`src/rtl/pixel_uart_tx.sv`:
```
// -----------------------------------------------------------------------------
// pixel_uart_tx
//   Buffers RGB pixels in a small FIFO and serialises each one onto a UART
//   line as three 8N1 bytes, channel 2 first, then channel 1, then channel 0.
//   Channels narrower than 8 bits are zero-extended on the wire.
//
// Ports
//   i_clk         system clock, all logic on the rising edge
//   i_reset_n     synchronous active-low reset
//   i_data_ready  one-cycle strobe, i_data valid this cycle
//   i_data        pixel, three channels of COLOR_CHANNEL bits
//   o_tx          UART serial line, idles high, registered
//   o_busy        frame on the line or pixels still buffered
//   o_fifo_empty  FIFO holds no pixels (registered)
//   o_overflow    sticky: a pixel was dropped because the FIFO was full
// -----------------------------------------------------------------------------
module pixel_uart_tx #(
  parameter int COLOR_CHANNEL = 8,
  parameter int CLK_DIV       = 434,
  parameter int FIFO_DEPTH    = 16
) (
  input  logic                          i_clk,
  input  logic                          i_reset_n,
  input  logic                          i_data_ready,
  input  logic [2:0][COLOR_CHANNEL-1:0] i_data,
  output logic                          o_tx,
  output logic                          o_busy,
  output logic                          o_fifo_empty,
  output logic                          o_overflow
);

  localparam int PW = $clog2(FIFO_DEPTH);
  localparam int CW = PW + 1;
  localparam int BW = $clog2(CLK_DIV);

  localparam logic [CW-1:0] FIFO_FULL = CW'(FIFO_DEPTH);
  localparam logic [BW-1:0] BAUD_MAX  = BW'(CLK_DIV - 1);

  typedef enum logic [1:0] {
    IDLE,
    START,
    DATA,
    STOP
  } state_e;

  // ---------------------------------------------------------------------------
  // State
  // ---------------------------------------------------------------------------
  logic [2:0][COLOR_CHANNEL-1:0] mem_q [FIFO_DEPTH];

  state_e        state_q,    state_d;
  logic [BW-1:0] baud_q,     baud_d;
  logic [2:0]    bit_q,      bit_d;
  logic [1:0]    byte_q,     byte_d;
  logic [23:0]   shift_q,    shift_d;
  logic          tx_q,       tx_d;
  logic [PW-1:0] wr_ptr_q,   wr_ptr_d;
  logic [PW-1:0] rd_ptr_q,   rd_ptr_d;
  logic [CW-1:0] count_q,    count_d;
  logic          empty_q,    empty_d;
  logic          overflow_q, overflow_d;

  logic pop;
  logic push;

  // ---------------------------------------------------------------------------
  // FIFO bookkeeping
  // ---------------------------------------------------------------------------
  // A full FIFO still accepts a pixel when a pop frees a slot in the same cycle.
  always_comb begin
    push       = i_data_ready && ((count_q < FIFO_FULL) || pop);
    wr_ptr_d   = push ? wr_ptr_q + PW'(1) : wr_ptr_q;
    rd_ptr_d   = pop  ? rd_ptr_q + PW'(1) : rd_ptr_q;
    count_d    = count_q + CW'(push) - CW'(pop);
    empty_d    = (count_d == '0);
    overflow_d = overflow_q || (i_data_ready && !push);
  end

  // ---------------------------------------------------------------------------
  // Transmit FSM
  // ---------------------------------------------------------------------------
  // NOTE: every signal gets a default before the case so no path leaves one
  // unassigned; an unassigned path in always_comb would infer a latch.
  always_comb begin
    state_d = state_q;
    baud_d  = baud_q;
    bit_d   = bit_q;
    byte_d  = byte_q;
    shift_d = shift_q;
    tx_d    = 1'b1;
    pop     = 1'b0;

    unique case (state_q)
      IDLE: begin
        baud_d = '0;
        if (count_q != '0) begin
          pop     = 1'b1;
          byte_d  = '0;
          bit_d   = '0;
          // Byte 0 (channel 2) sits in the low lane; later bytes shift down.
          shift_d = {8'(mem_q[rd_ptr_q][0]),
                     8'(mem_q[rd_ptr_q][1]),
                     8'(mem_q[rd_ptr_q][2])};
          state_d = START;
        end
      end

      START: begin
        tx_d = 1'b0;
        if (baud_q == BAUD_MAX) begin
          baud_d  = '0;
          bit_d   = '0;
          state_d = DATA;
        end else begin
          baud_d = baud_q + BW'(1);
        end
      end

      DATA: begin
        tx_d = shift_q[bit_q];
        if (baud_q == BAUD_MAX) begin
          baud_d = '0;
          if (bit_q == 3'd7) begin
            state_d = STOP;
          end else begin
            bit_d = bit_q + 3'd1;
          end
        end else begin
          baud_d = baud_q + BW'(1);
        end
      end

      STOP: begin
        if (baud_q == BAUD_MAX) begin
          baud_d = '0;
          if (byte_q != 2'd2) begin
            byte_d  = byte_q + 2'd1;
            shift_d = {8'h00, shift_q[23:8]};
            state_d = START;
          end else begin
            state_d = IDLE;
          end
        end else begin
          baud_d = baud_q + BW'(1);
        end
      end

      default: state_d = IDLE;
    endcase
  end

  // ---------------------------------------------------------------------------
  // Registers
  // ---------------------------------------------------------------------------
  // NOTE: sequential state uses non-blocking assignments so every flop samples
  // the pre-edge value of its neighbours regardless of statement order.
  // o_tx is registered from the current state's line level, so the line lags
  // the FSM by one cycle and can never glitch.
  always_ff @(posedge i_clk) begin
    if (!i_reset_n) begin
      state_q    <= IDLE;
      baud_q     <= '0;
      bit_q      <= '0;
      byte_q     <= '0;
      shift_q    <= '0;
      tx_q       <= 1'b1;
      wr_ptr_q   <= '0;
      rd_ptr_q   <= '0;
      count_q    <= '0;
      empty_q    <= 1'b1;
      overflow_q <= 1'b0;
    end else begin
      state_q    <= state_d;
      baud_q     <= baud_d;
      bit_q      <= bit_d;
      byte_q     <= byte_d;
      shift_q    <= shift_d;
      tx_q       <= tx_d;
      wr_ptr_q   <= wr_ptr_d;
      rd_ptr_q   <= rd_ptr_d;
      count_q    <= count_d;
      empty_q    <= empty_d;
      overflow_q <= overflow_d;
    end
  end

  // NOTE: the storage array is deliberately not reset; the pointers and count
  // define which entries are valid, so clearing the data would only cost logic.
  always_ff @(posedge i_clk) begin
    if (push) begin
      mem_q[wr_ptr_q] <= i_data;
    end
  end

  assign o_tx         = tx_q;
  assign o_busy       = (state_q != IDLE) || (count_q != '0);
  assign o_fifo_empty = empty_q;
  assign o_overflow   = overflow_q;

endmodule

```
`config.mk`:
```
export PLATFORM = asap7
export DESIGN_NAME = pixel_uart_tx
export DESIGN_NICKNAME = d
export VERILOG_FILES = /design/src/rtl/pixel_uart_tx.sv
export SDC_FILE = /design/constraint.sdc
export NUM_CORES = 1
export LEC_CHECK = 0
export BUFFER_PORTS_ARGS = -buffer_cell BUFx2_ASAP7_75t_R
export CAP_MARGIN = 40
export CORE_MARGIN = 2
export CORE_UTILIZATION = 56
export CORNER = TC
export CTS_CLUSTER_SIZE = 24
export DETAILED_ROUTE_END_ITERATION = 16
export PLACE_DENSITY = 0.87
export SETUP_SLACK_MARGIN = 20.0
export SYNTH_ARGS = -nofsm -noshare
export SYNTH_HDL_FRONTEND = slang
export SYNTH_SLANG_ARGS = --single-unit
```
`constraint.sdc`:
```
# times in ps, capacitances in fF
create_clock -name i_clk -period 340 [get_ports i_clk]
set_clock_uncertainty 15 [all_clocks]
set_input_delay 34 -clock i_clk [delete_from_list [all_inputs] [get_ports i_clk]]
set_output_delay 34 -clock i_clk [all_outputs]
set_load 2 [all_outputs]
```
Yosys cells after proc, flatten, opt, wreduce, memory -nomap -nowiden
Memory sizes are Yosys's and may differ from the RTL's. A register that Yosys moved wholly into a read port is not among the register bits.
Index checks and enable logic that the tools add are counted.
{ "totals": {"ff_bits": 56, "latchBits": 0, "ramBits": 384, "rom_bits": 0, "inputBits": 27, "output_inout_bits": 4, "wordCells": 81, "n_memories": 1} }
{ "mem_list": {"columns": ["name", "words", "word_bits", "read_ports", "rd_ports_with_merged_regs", "write_ports", "line_no", "text"], "rows": [
  ["mem_q", 16, 24, 1, 1, 1, "49", "logic [2:0][COLOR_CHANNEL-1:0] mem_q [FIFO_DEPTH];"]
]} }
{ "classes": {"n_addsub": 7, "n_mul": 0, "div_mod_pow": 0, "magnitude_cmp": 2, "n_eq_ne": 13, "n_shift": 0, "mux": 31, "n_bitwise": 0, "n_reduce_logical": 16} }
{ "op_table": {"columns": ["cell", "n"], "rows": [
  ["24-bit two-way mux", 3],
  ["24-bit one-hot mux with 2 select lines", 1],
  ["9-bit one-hot mux with 2 select lines", 1],
  ["2-bit two-way mux", 8],
  ["2-bit inequality test (second input constant)", 8],
  ["3-bit two-way mux", 4],
  ["5-bit AND reduction", 2],
  ["9-bit by 1-bit adder with 9-bit output (second input constant)", 1],
  ["9-bit equality test (second input constant)", 1],
  ["9-bit two-way mux", 1],
  ["3-bit one-hot mux with 3 select lines", 1],
  ["4-bit by 1-bit adder with 4-bit output (second input constant)", 2],
  ["4-bit two-way mux", 2],
  ["2-bit one-hot mux with 4 select lines", 1],
  ["3-bit by 6-bit < comparator with 1-bit output (second input constant)", 1],
  ["1-bit two-way mux", 6],
  ["5-bit by 1-bit adder with 5-bit output", 1],
  ["5-bit logical NOT", 1],
  ["5-bit < comparator (second input constant)", 1],
  ["5-bit nonzero test", 1],
  ["5-bit by 1-bit subtractor with 5-bit output", 1],
  ["2-bit equality test (second input constant)", 2],
  ["2-bit one-hot mux with 2 select lines", 1],
  ["4-bit AND reduction", 1],
  ["13 further kinds", 17]
]} }

Longest topological paths before layout
Gate-level depths: netlist of run 1.
{ "depth": {"depth_word": 8, "mapped_depth": 11, "depth_no_buf": 9} }

Least setup slack after synthesis of run 1
OpenSTA, ideal clock, no wires.
{ "synth_path": {"path_kind": "register to register", "start": "register state_q[1]", "end": "register empty_q, in the netlist o_fifo_empty", "setup_time_ps": 20.8, "t_arrival_ps": 336.5, "t_required_ps": 304.2, "path_slack_ps": -32.3, "path_stages_with_launch": 12, "n_path_buf": 2, "synth_period_minus_slack_ps": 372.3, "path_cell_list": "DFFHQNx1 > BUFx6f > NAND2x1 > BUFx2 > AND3x1 > OA21x2 > FAx1 > XNOR2x2 > XNOR2x2 > AND2x2 > OR4x1 > OAI21x1"} }
{ "synth_via": {"elab_chain_len": 7} }
{ "synth_lines": {"columns": ["item", "line_no", "text"], "rows": [
  ["start: declaration", "51", "state_e state_q, state_d;"],
  ["start signal: assignment", "173", "state_q <= state_d;"],
  ["2-bit logical NOT (*)", "93", "unique case (state_q)"],
  ["1-bit two-way mux (*)", "93", null],
  ["1-bit logical OR", "71", "push = i_data_ready && ((count_q < FIFO_FULL) || pop);"],
  ["1-bit logical AND", "71", null],
  ["5-bit by 1-bit adder with 5-bit output", "74", "count_d = count_q + CW'(push) - CW'(pop);"],
  ["5-bit by 1-bit subtractor with 5-bit output (*)", "74", null],
  ["5-bit logical NOT (*)", "75", "empty_d = (count_d == '0);"],
  ["end signal: assignment", "182", "empty_q <= empty_d;"],
  ["end: declaration", "60", "logic empty_q, empty_d;"]
]} }
Every way passes the cells marked *; elsewhere a longest branch is shown, timed or not.
A chain may end at the register's enable or synchronous reset.

==> impl_metrics.ini, run 1 <==
[timing]
slew_headroom_pct = 56.9
finalHoldViolCount = 0
fin_crit_sh_pct = 109
timing.fmax_ghz = 2.69
rsz0062_at_grt = true
worstMarginPinSlew_ps = 138
final-setup-viol-count = 191
holdWs_ps = 0.716
setup_ws_ps = -31.4
maxSlewViolCount = 0
final.min_clock_period_ps = 371

[layout]
regArea_um2 = 130
final_core_util_pct = 68.1
n_antenna_cell = 0
layout.nets = 2480
final_common_cell = DFFHQNx1
n_fill_cell = 1618
area_growth_pct = 19.4
final_cells = 2635
fin_area_um2 = 354
multi_input_area_um2 = 156
layout-drive-gt1-share_pct = 38.6
most-common-layout-cells = DFFHQNx1 (441), AO21x1 (375), NOR2x1 (191)

[cts]
htreeDepth = 1
clk_latency_ps = 100
cts.sinks = 444
clk_pin_slew_ps = 22
cts_buffers = 23
cts.path.max_buffers = 3
cts_tree = done
root_buffer = BUFx8

[worst_hold_path]
holdCritPathClass = input pin to register

[route]
vias = 23600
vias_per_cell = 8.96
drc = 0
wire_per_inst_um = 3.49
drt-total-wl_mm = 9.19
dr.pass1.iters = 4
initialDrtViolationCount = 736
ant_nets = 0

[yosys]
synthTopCellsByArea = DFFHQNx1 (44%), AO21x1 (11%), NOR2x1 (10%)
syn_avg_cell_area_um2 = 0.129
async_reset_ff_share_pct = 0
syn_inst = 2294
synth.distinct_cells = 40
synth_top_area_share_pct = 43.7
synth_ff_type = DFFHQNx1
ys_warn_count = 1
yosysSeqAreaShare_pct = 43.7
ys_ff_latch = 444
syn_nets = 2322
synth_top_cell_by_area = DFFHQNx1
syn_area_um2 = 296

[grt]
gr-usage-all-layers_pct = 9.97
overflow = 0
grt_max_degree = 52
grt_pass1_wl_mm = 9.62
grt_pass1_vias = 18300

[die]
dieArea_um2 = 729
die_x_um = 27.0
fp.dieH_um = 27.0
rows = 84
io_pins = 31
fp.coreArea_um2 = 519
initial_core_util_pct = 57.0

[place]
gp_congestion = 0.575
place_inst = 2375
portBuffers = 30
place_area_um2 = 296
hpwl_mm = 3.65

[pwr]
seqPwrFrac_pct = 43.3
power.density_nw_per_um2 = 14800
switching_power_mw = 1.69
p_int_mw = 3.56
ir_drop_mv = 7.73
p_sw_share_pct = 32.2
pwr-share-comb_pct = 36.5
cellLeakagePower_nw = 384
clkPwrFrac_pct = 20.2

[setup_path]
endpoint_kind = register
required_ps = 413
rrSetupSlack_ps = -31
rr_endpoint = shift_q[18]$_SDFFE_PN0P_
critPathLaunchType = register
crit_type = register to register
endpoint = shift_q[18]$_SDFFE_PN0P_
critPathArrivalTime_ps = 444
critPathMaxFanout = 38
reg2regPathDepth = 7

[run_status]
status = finished, violations left
violations = setup timing

[flow_run]
max_cap_viol_count = 0
cells in the mapped netlist (28+ instances only):
master    number
BUFx2        114
OR2x2         49
DFFHQNx1     444
NAND2x1      217
OAI21x1       46
BUFx3         49
AND2x2        28
AND3x1        28
OA211x2      159
NOR2x1       341
AO21x1       375
OR3x1         29
OA21x2        65
INVx1        182
critical path, stage by stage (launching register included):
cell	delay (ps)
DFFHQNx3	79
BUFx6f	24
INVx3	11
BUFx10	27
OA211x2	73
OR3x1	31
AO21x1	25
AO32x1	36
routing by layer:
metal | wire length (µm) | up-vias | GRT usage, %
M1 | - | 7964 | -
M2 | 2360 | 12200 | 23.5
M3 | 4350 | 2832 | 20.8
M4 | 1840 | 580 | 2.11
M5 | 589 | 35 | 1.68
M6 | 26 | 12 | 0
M7 | 29 | - | 0.168
sequential cells by signal, summed over array words and instances, names as in the netlist, 2 cells and up, named ones only:
register	flops
state_q	2
mem_q	384
wr_ptr_q	4
shift_q	24
byte_q	2
count_q	5
bit_q	3
baud_q	9
rd_ptr_q	4
logic make-up after synthesis:
family	share of synthesized area, %
compound gates	25.2
xor+xnor	0.546
flops	43.7
simple gates	22.2
fa+ha+maj	0.0689
buf+inv	8.32
worst min path at each step:
stage | start | endpoint | slack [ps] | depth (start not counted)
2_1_floorplan | i_data[23] | mem_q[4][23]$_DFFE_PP_ | 27 | 1
6_report | i_data[23] | mem_q[4][23]$_DFFE_PP_ | 0.7 | 4
5_1_grt | i_data_ready | o_fifo_empty$_SDFF_PN1_ | 0.7 | 5
4_1_cts | i_data_ready | o_fifo_empty$_SDFF_PN1_ | 0.03 | 5
3_5_place_dp | mem_q[15][16]$_DFFE_PP_ | mem_q[15][16]$_DFFE_PP_ | 50 | 2
3_3_place_gp | baud_q[5]$_SDFF_PP0_ | baud_q[5]$_SDFF_PP0_ | 49 | 2
cell type report:
cell class / count / share of cell area (%)
clock buffer: 37 / 2.40
clock inverter: 3 / 0.103
inverter: 185 / 2.32
multi-input combinational: 1479 / 44.0
sequential: 444 / 36.6
tap: 168 / 1.39
timing repair buffer: 319 / 13.1
repair_timing:
item	4_1_cts	5_1_grt
setup endpoints to repair	213	321
setup buffers	15	58
hold endpoints to repair	402	0
gates resized for setup	93	413
hold buffers	61	0
cloned	13	73
pin swaps	21	51
power groups by stage:
stage | Clock (mW) | Combinational, mW | Sequential (mW)
6_report | 1.06 | 1.92 | 2.27
5_1_grt | 1.08 | 1.95 | 2.28
4_1_cts | 1.03 | 1.59 | 2.22
3_5_place_dp | 0 | 1.48 | 2.27
3_3_place_gp | 0 | 1.46 | 2.27
2_1_floorplan | 0 | 1.33 | 2.24
stage by stage:
| step | setup TNS (ps) | worst slack [ps] | power [mW] |
|---|---|---|---|
| after floorplan | -21.6 | -21.6 | 3.57 |
| after global placement | -18.2 | -18.2 | 3.73 |
| after detailed placement | -20.7 | -20.7 | 3.75 |
| after CTS | -7.50 | -7.50 | 4.84 |
| after global routing | -2664 | -25.7 | 5.31 |
| final | -1310 | -31.4 | 5.25 |
(Power assumes the default switching activity.)
==> run 2, diff against run 1 <==
--- a/config.mk
+++ b/config.mk
@@ -12,7 +12,7 @@
 export CORNER = TC
 export CTS_CLUSTER_SIZE = 24
 export DETAILED_ROUTE_END_ITERATION = 16
-export PLACE_DENSITY = 0.87
+export PLACE_DENSITY = 0.84
 export SETUP_SLACK_MARGIN = 20.0
 export SYNTH_ARGS = -nofsm -noshare
 export SYNTH_HDL_FRONTEND = slang
==> constraint.sdc (replaced) <==
# times in ps, capacitances in fF
create_clock -name i_clk -period 360 [get_ports i_clk]
set_clock_uncertainty 15 [all_clocks]
set_input_delay 36 -clock i_clk [delete_from_list [all_inputs] [get_ports i_clk]]
set_output_delay 36 -clock i_clk [all_outputs]
set_load 2 [all_outputs]
==> impl_metrics.ini, run 2 (same netlist as run 1, synthesis figures left out) <==
[run_status]
status = finished, violations left
violations = setup timing

[place]
portBuffers = 30
gp_congestion = 0.572
hpwl_mm = 3.60
place_area_um2 = 295
dp_slack_ps = 9.61

[cts]
cts.sinks = 444
htreeDepth = 1
cts.path.max_buffers = 3
clk_latency_ps = 98
cts_tree = done
clk_pin_slew_ps = 22
cts_buffers = 24
root_buffer = BUFx8

[timing]
timing.fmax_ghz = 2.73
final.min_clock_period_ps = 366
fin_crit_sh_pct = 102
slew_headroom_pct = 62.4
final-setup-viol-count = 1
maxSlewViolCount = 0
finalHoldViolCount = 0
rsz0062_at_grt = true
worstMarginPinSlew_ps = 120
setup_ws_ps = -5.69
holdWs_ps = 2.24

[die]
initial_core_util_pct = 57.0
fp.dieH_um = 27.0
io_pins = 31
rows = 84
die_x_um = 27.0
dieArea_um2 = 729
fp.coreArea_um2 = 519

[route]
initialDrtViolationCount = 534
vias = 19900
drt-total-wl_mm = 6.03
ant_nets = 0
wire_per_inst_um = 2.42
top_layer_used = M5
m2Wirelength_mm = 2.17
route.m4.wl_um = 681
wl_m3_mm = 3.05
drc = 0
vias_per_cell = 8.01
dr.pass1.iters = 4

[pwr]
seqPwrFrac_pct = 45.6
p_sw_share_pct = 30.2
pwr-share-comb_pct = 31.9
switching_power_mw = 1.39
p_int_mw = 3.21
clkPwrFrac_pct = 22.5
cellLeakagePower_nw = 293
ir_drop_mv = 5.20
power.density_nw_per_um2 = 14700

[flow_run]
max_cap_viol_count = 0

[layout]
final_common_cell = DFFHQNx1
top_regs = mem_q: 384 flops, shift_q: 24 flops, baud_q: 9 flops
fin_area_um2 = 313
largest_register_ffs = 384
area_growth_pct = 5.57
n_antenna_cell = 0
layout-drive-gt1-share_pct = 26.3
most-common-layout-cells = DFFHQNx1 (441), AO21x1 (375), NOR2x1 (341)
max_flop_register = mem_q
layout.nets = 2332
final_core_util_pct = 60.2

[setup_path]
required_ps = 433
path_delay_family = compound AO/OA/AOI/OAI gates
critPathArrivalTime_ps = 439
critPathLaunchType = register
cpPeakStageDelay_ps = 78
crit_buf_inv = 2
critPathSlowestCell = DFFHQNx3
cp_cell_sequence = BUFx6f -> BUFx10 -> OA211x2 -> OR4x1 -> AO222x2 -> AO22x2
crit_type = register to register
endpoint_kind = register
critPathMaxFanout = 41

[worst_hold_path]
holdCritPathClass = input pin to register

[grt]
grt_pass1_wl_mm = 9.11
overflow = 0
grt_max_degree = 96
gr-usage-all-layers_pct = 9.33
grt_pass1_vias = 17700
[run 2: changes by cell type in the layout (fill, tap and decap cells not counted), sizes merged]
cell	before	now
INV	188	189
AND3	30	29
BUF	356	210
AND2	33	31
[run 2: worst paths after layout]
kind                        endpoint  cells past startpoint                startpoint  slack (ps)
max          shift_q[2]$_SDFFE_PN0P_                      6                  register          -6
min           mem_q[4][14]$_DFFE_PP_                      4                i_data[14]           2
max reg2reg  shift_q[2]$_SDFFE_PN0P_                      6                  register          -6
min reg2reg                 register                      2  rd_ptr_q[1]$_SDFFE_PN0P_          47
[run 2: through the flow]
step / power (mW) / cells / TNS [ps]
finish: 4.60 / 2487 / -5.69
global route: 4.71 / 2487 / 0
CTS: 4.55 / 2470 / 0
detailed placement: 3.53 / 2367 / 0
global placement: 3.51 / 2367 / 0
floorplan: 3.37 / 2294 / -1.59
[run 2: power by group through the flow]
stage	Combinational, mW	Sequential (mW)	Clock, mW
2_1_floorplan	1.26	2.11	0
3_3_place_gp	1.37	2.14	0
3_5_place_dp	1.39	2.15	0
4_1_cts	1.42	2.10	1.03
5_1_grt	1.53	2.11	1.07
6_report	1.47	2.10	1.03
[run 2: cell type report]
class	instances	area, µm²
Fill cell	2402	207
Multi-Input combinational cell	1476	143
Sequential cell	444	130
Timing Repair Buffer	173	17.5
Clock buffer	37	9.16
Inverter	185	8.21
Tap cell	168	4.90
Clock inverter	4	0.437
[run 2: worst reg2reg max path, stage by stage, from the launching register on]
cell and delay, ps:
DFFHQNx3 78, BUFx6f 28, BUFx10 27, OA211x2 90, OR4x1 39, AO222x2 49, AO22x2 29
[run 2: repair_timing]
item,in CTS,in global routing
gates cloned,0,7
setup buffers,5,10
pin swaps,3,31
resized for setup,7,48
setup endpoints to repair,68,137
hold buffers,57,0
hold endpoints to repair,406,0
[run 2: per-layer routing]
metal | up-vias | global-route usage [%]
M1 | 7665 | -
M3 | 1314 | 20.0
M6 | 0 | 0
M7 | - | 0
M5 | 0 | 1.20
M4 | 101 | 1.24
M2 | 10800 | 22.4
==> run 3, diff against run 2 <==
--- a/config.mk
+++ b/config.mk
@@ -17,3 +17,4 @@
 export SYNTH_ARGS = -nofsm -noshare
 export SYNTH_HDL_FRONTEND = slang
 export SYNTH_SLANG_ARGS = --single-unit
+export TNS_END_PERCENT = 5
==> impl_metrics.ini, run 3 (same netlist as run 1, synthesis figures left out) <==
[timing]
rsz0062_at_grt = true
fin_crit_sh_pct = 100
finalHoldViolCount = 0
holdWs_ps = 2.70
worstMarginPinSlew_ps = 116
maxSlewViolCount = 0
setup_ws_ps = -1.18
slew_headroom_pct = 63.7
final.min_clock_period_ps = 361
final-setup-viol-count = 1
timing.fmax_ghz = 2.77

[route]
vias = 19900
drc = 0
dr.pass1.iters = 4
vias_per_cell = 8.03
initialDrtViolationCount = 507
wire_per_inst_um = 2.42
drt-total-wl_mm = 6.00
ant_nets = 0

[setup_path]
cp_cell_sequence = BUFx6f -> BUFx6f -> OA211x2 -> OR4x1 -> AO222x2 -> AO22x2
critPathSlowestCell = DFFHQNx3
crit_buf_inv = 2
critPathLaunchType = register
critPathArrivalTime_ps = 434
crit_type = register to register
path_delay_family = compound AO/OA/AOI/OAI gates
endpoint_kind = register
critPathMaxFanout = 41
cpPeakStageDelay_ps = 75
path_common_cell = BUFx6f
required_ps = 433

[die]
rows = 84
io_pins = 31
initial_core_util_pct = 57.0
fp.dieH_um = 27.0
fp.coreArea_um2 = 519
dieArea_um2 = 729
die_x_um = 27.0

[layout]
largest_register_ffs = 384
max_flop_register = mem_q
layout.nets = 2326
top_regs = mem_q: 384 flops, shift_q: 24 flops, baud_q: 9 flops
n_antenna_cell = 0
final_common_cell = DFFHQNx1
layout-drive-gt1-share_pct = 25.9
most-common-layout-cells = DFFHQNx1 (442), AO21x1 (375), NOR2x1 (341)
area_growth_pct = 5.17
final_cells = 2481
fin_area_um2 = 312

[pwr]
cellLeakagePower_nw = 290
ir_drop_mv = 5.24
power.density_nw_per_um2 = 14700
power_mw = 4.59

[grt]
grt_max_degree = 96
grt_pass1_vias = 17700
overflow = 0
gr-usage-all-layers_pct = 9.33
grt_pass1_wl_mm = 9.11

[cts]
htreeDepth = 1
cts_tree = done
cts_buffers = 24
cts.path.max_buffers = 3
root_buffer = BUFx8
cts.sinks = 444
clk_latency_ps = 99
clk_pin_slew_ps = 28

[place]
hpwl_mm = 3.60
dp_slack_ps = 9.61
gp_congestion = 0.572
portBuffers = 30
place_inst = 2367
place_area_um2 = 295

[run_status]
status = finished, violations left
violations = setup timing

[flow_run]
max_cap_viol_count = 0

[worst_hold_path]
holdCritPathClass = input pin to register
-- run 3: changes by cell type in the layout (fill, tap and decap cells not counted), moves of 2 or more --
cell,delta
BUFx3,-3
BUFx6f,-2
BUFx4f,+3
BUFx12f,-2
-- run 3: cell type report --
class | instances | area, µm²
multi-input cells | 1476 | 143
clock inverters | 4 | 0.437
inverters | 185 | 8.19
flip-flops and latches | 444 | 130
repair buffers | 167 | 16.5
well taps | 168 | 4.90
clock buffers | 37 | 9.16
fillers | 2403 | 208
-- run 3: routing by layer --
| metal | share of wire, % | routed length, µm | up-vias | global-route usage (%) |
|---|---|---|---|---|
| M1 | - | - | 7654 | - |
| M2 | 37 | 2190 | 10900 | 22.4 |
| M3 | 51 | 3040 | 1297 | 20.0 |
| M4 | 11 | 644 | 97 | 1.24 |
| M5 | 2.0 | 121 | 0 | 1.20 |
| M6 | 0 | 0 | 0 | 0 |
| M7 | 0 | 0 | - | 0 |
-- run 3: what timing repair did --
item	CTS	global route
endpoints found under the setup margin	68	131
setup buffers	4	6
cloned	0	6
endpoints found under the hold margin	406	0
pin swaps	1	30
hold buffers	57	0
gates resized for setup	7	31
-- run 3: path summary, 6_finish.rpt --
path	startpoint	to	slack, ps	depth (start not counted)
worst max-delay path	register	shift_q[2]$_SDFFE_PN0P_	-1	6
worst min-delay path	i_data[10]	mem_q[5][10]$_DFFE_PP_	3	4
worst min register to register	rd_ptr_q[2]$_SDFFE_PN0P_	register	42	2
worst max register to register	register	shift_q[2]$_SDFFE_PN0P_	-1	6
-- run 3: where the power goes --
part | total [mW] | internal, mW | switching [mW]
Sequential | 2.10 | 1.89 | 0.208
Clock | 1.03 | 0.531 | 0.503
Combinational | 1.45 | 0.780 | 0.674
-- run 3: per-stage QoR --
step | TNS [ps] | utilization [%]
global placement | 0 | 56.8
floorplan | -1.59 | -
finish | -1.18 | 60.0
CTS | 0 | 59.5
detailed placement | 0 | 56.8
global route | 0 | 60.0
-- run 3: worst reg2reg max path: cells and delay by family, from the launching register on --
kind	cells	stage delay (ps)
AOI/OAI and AO/OA	3	166
and+or+nand+nor	1	39
DFF	1	75
buffers and inverters	2	56
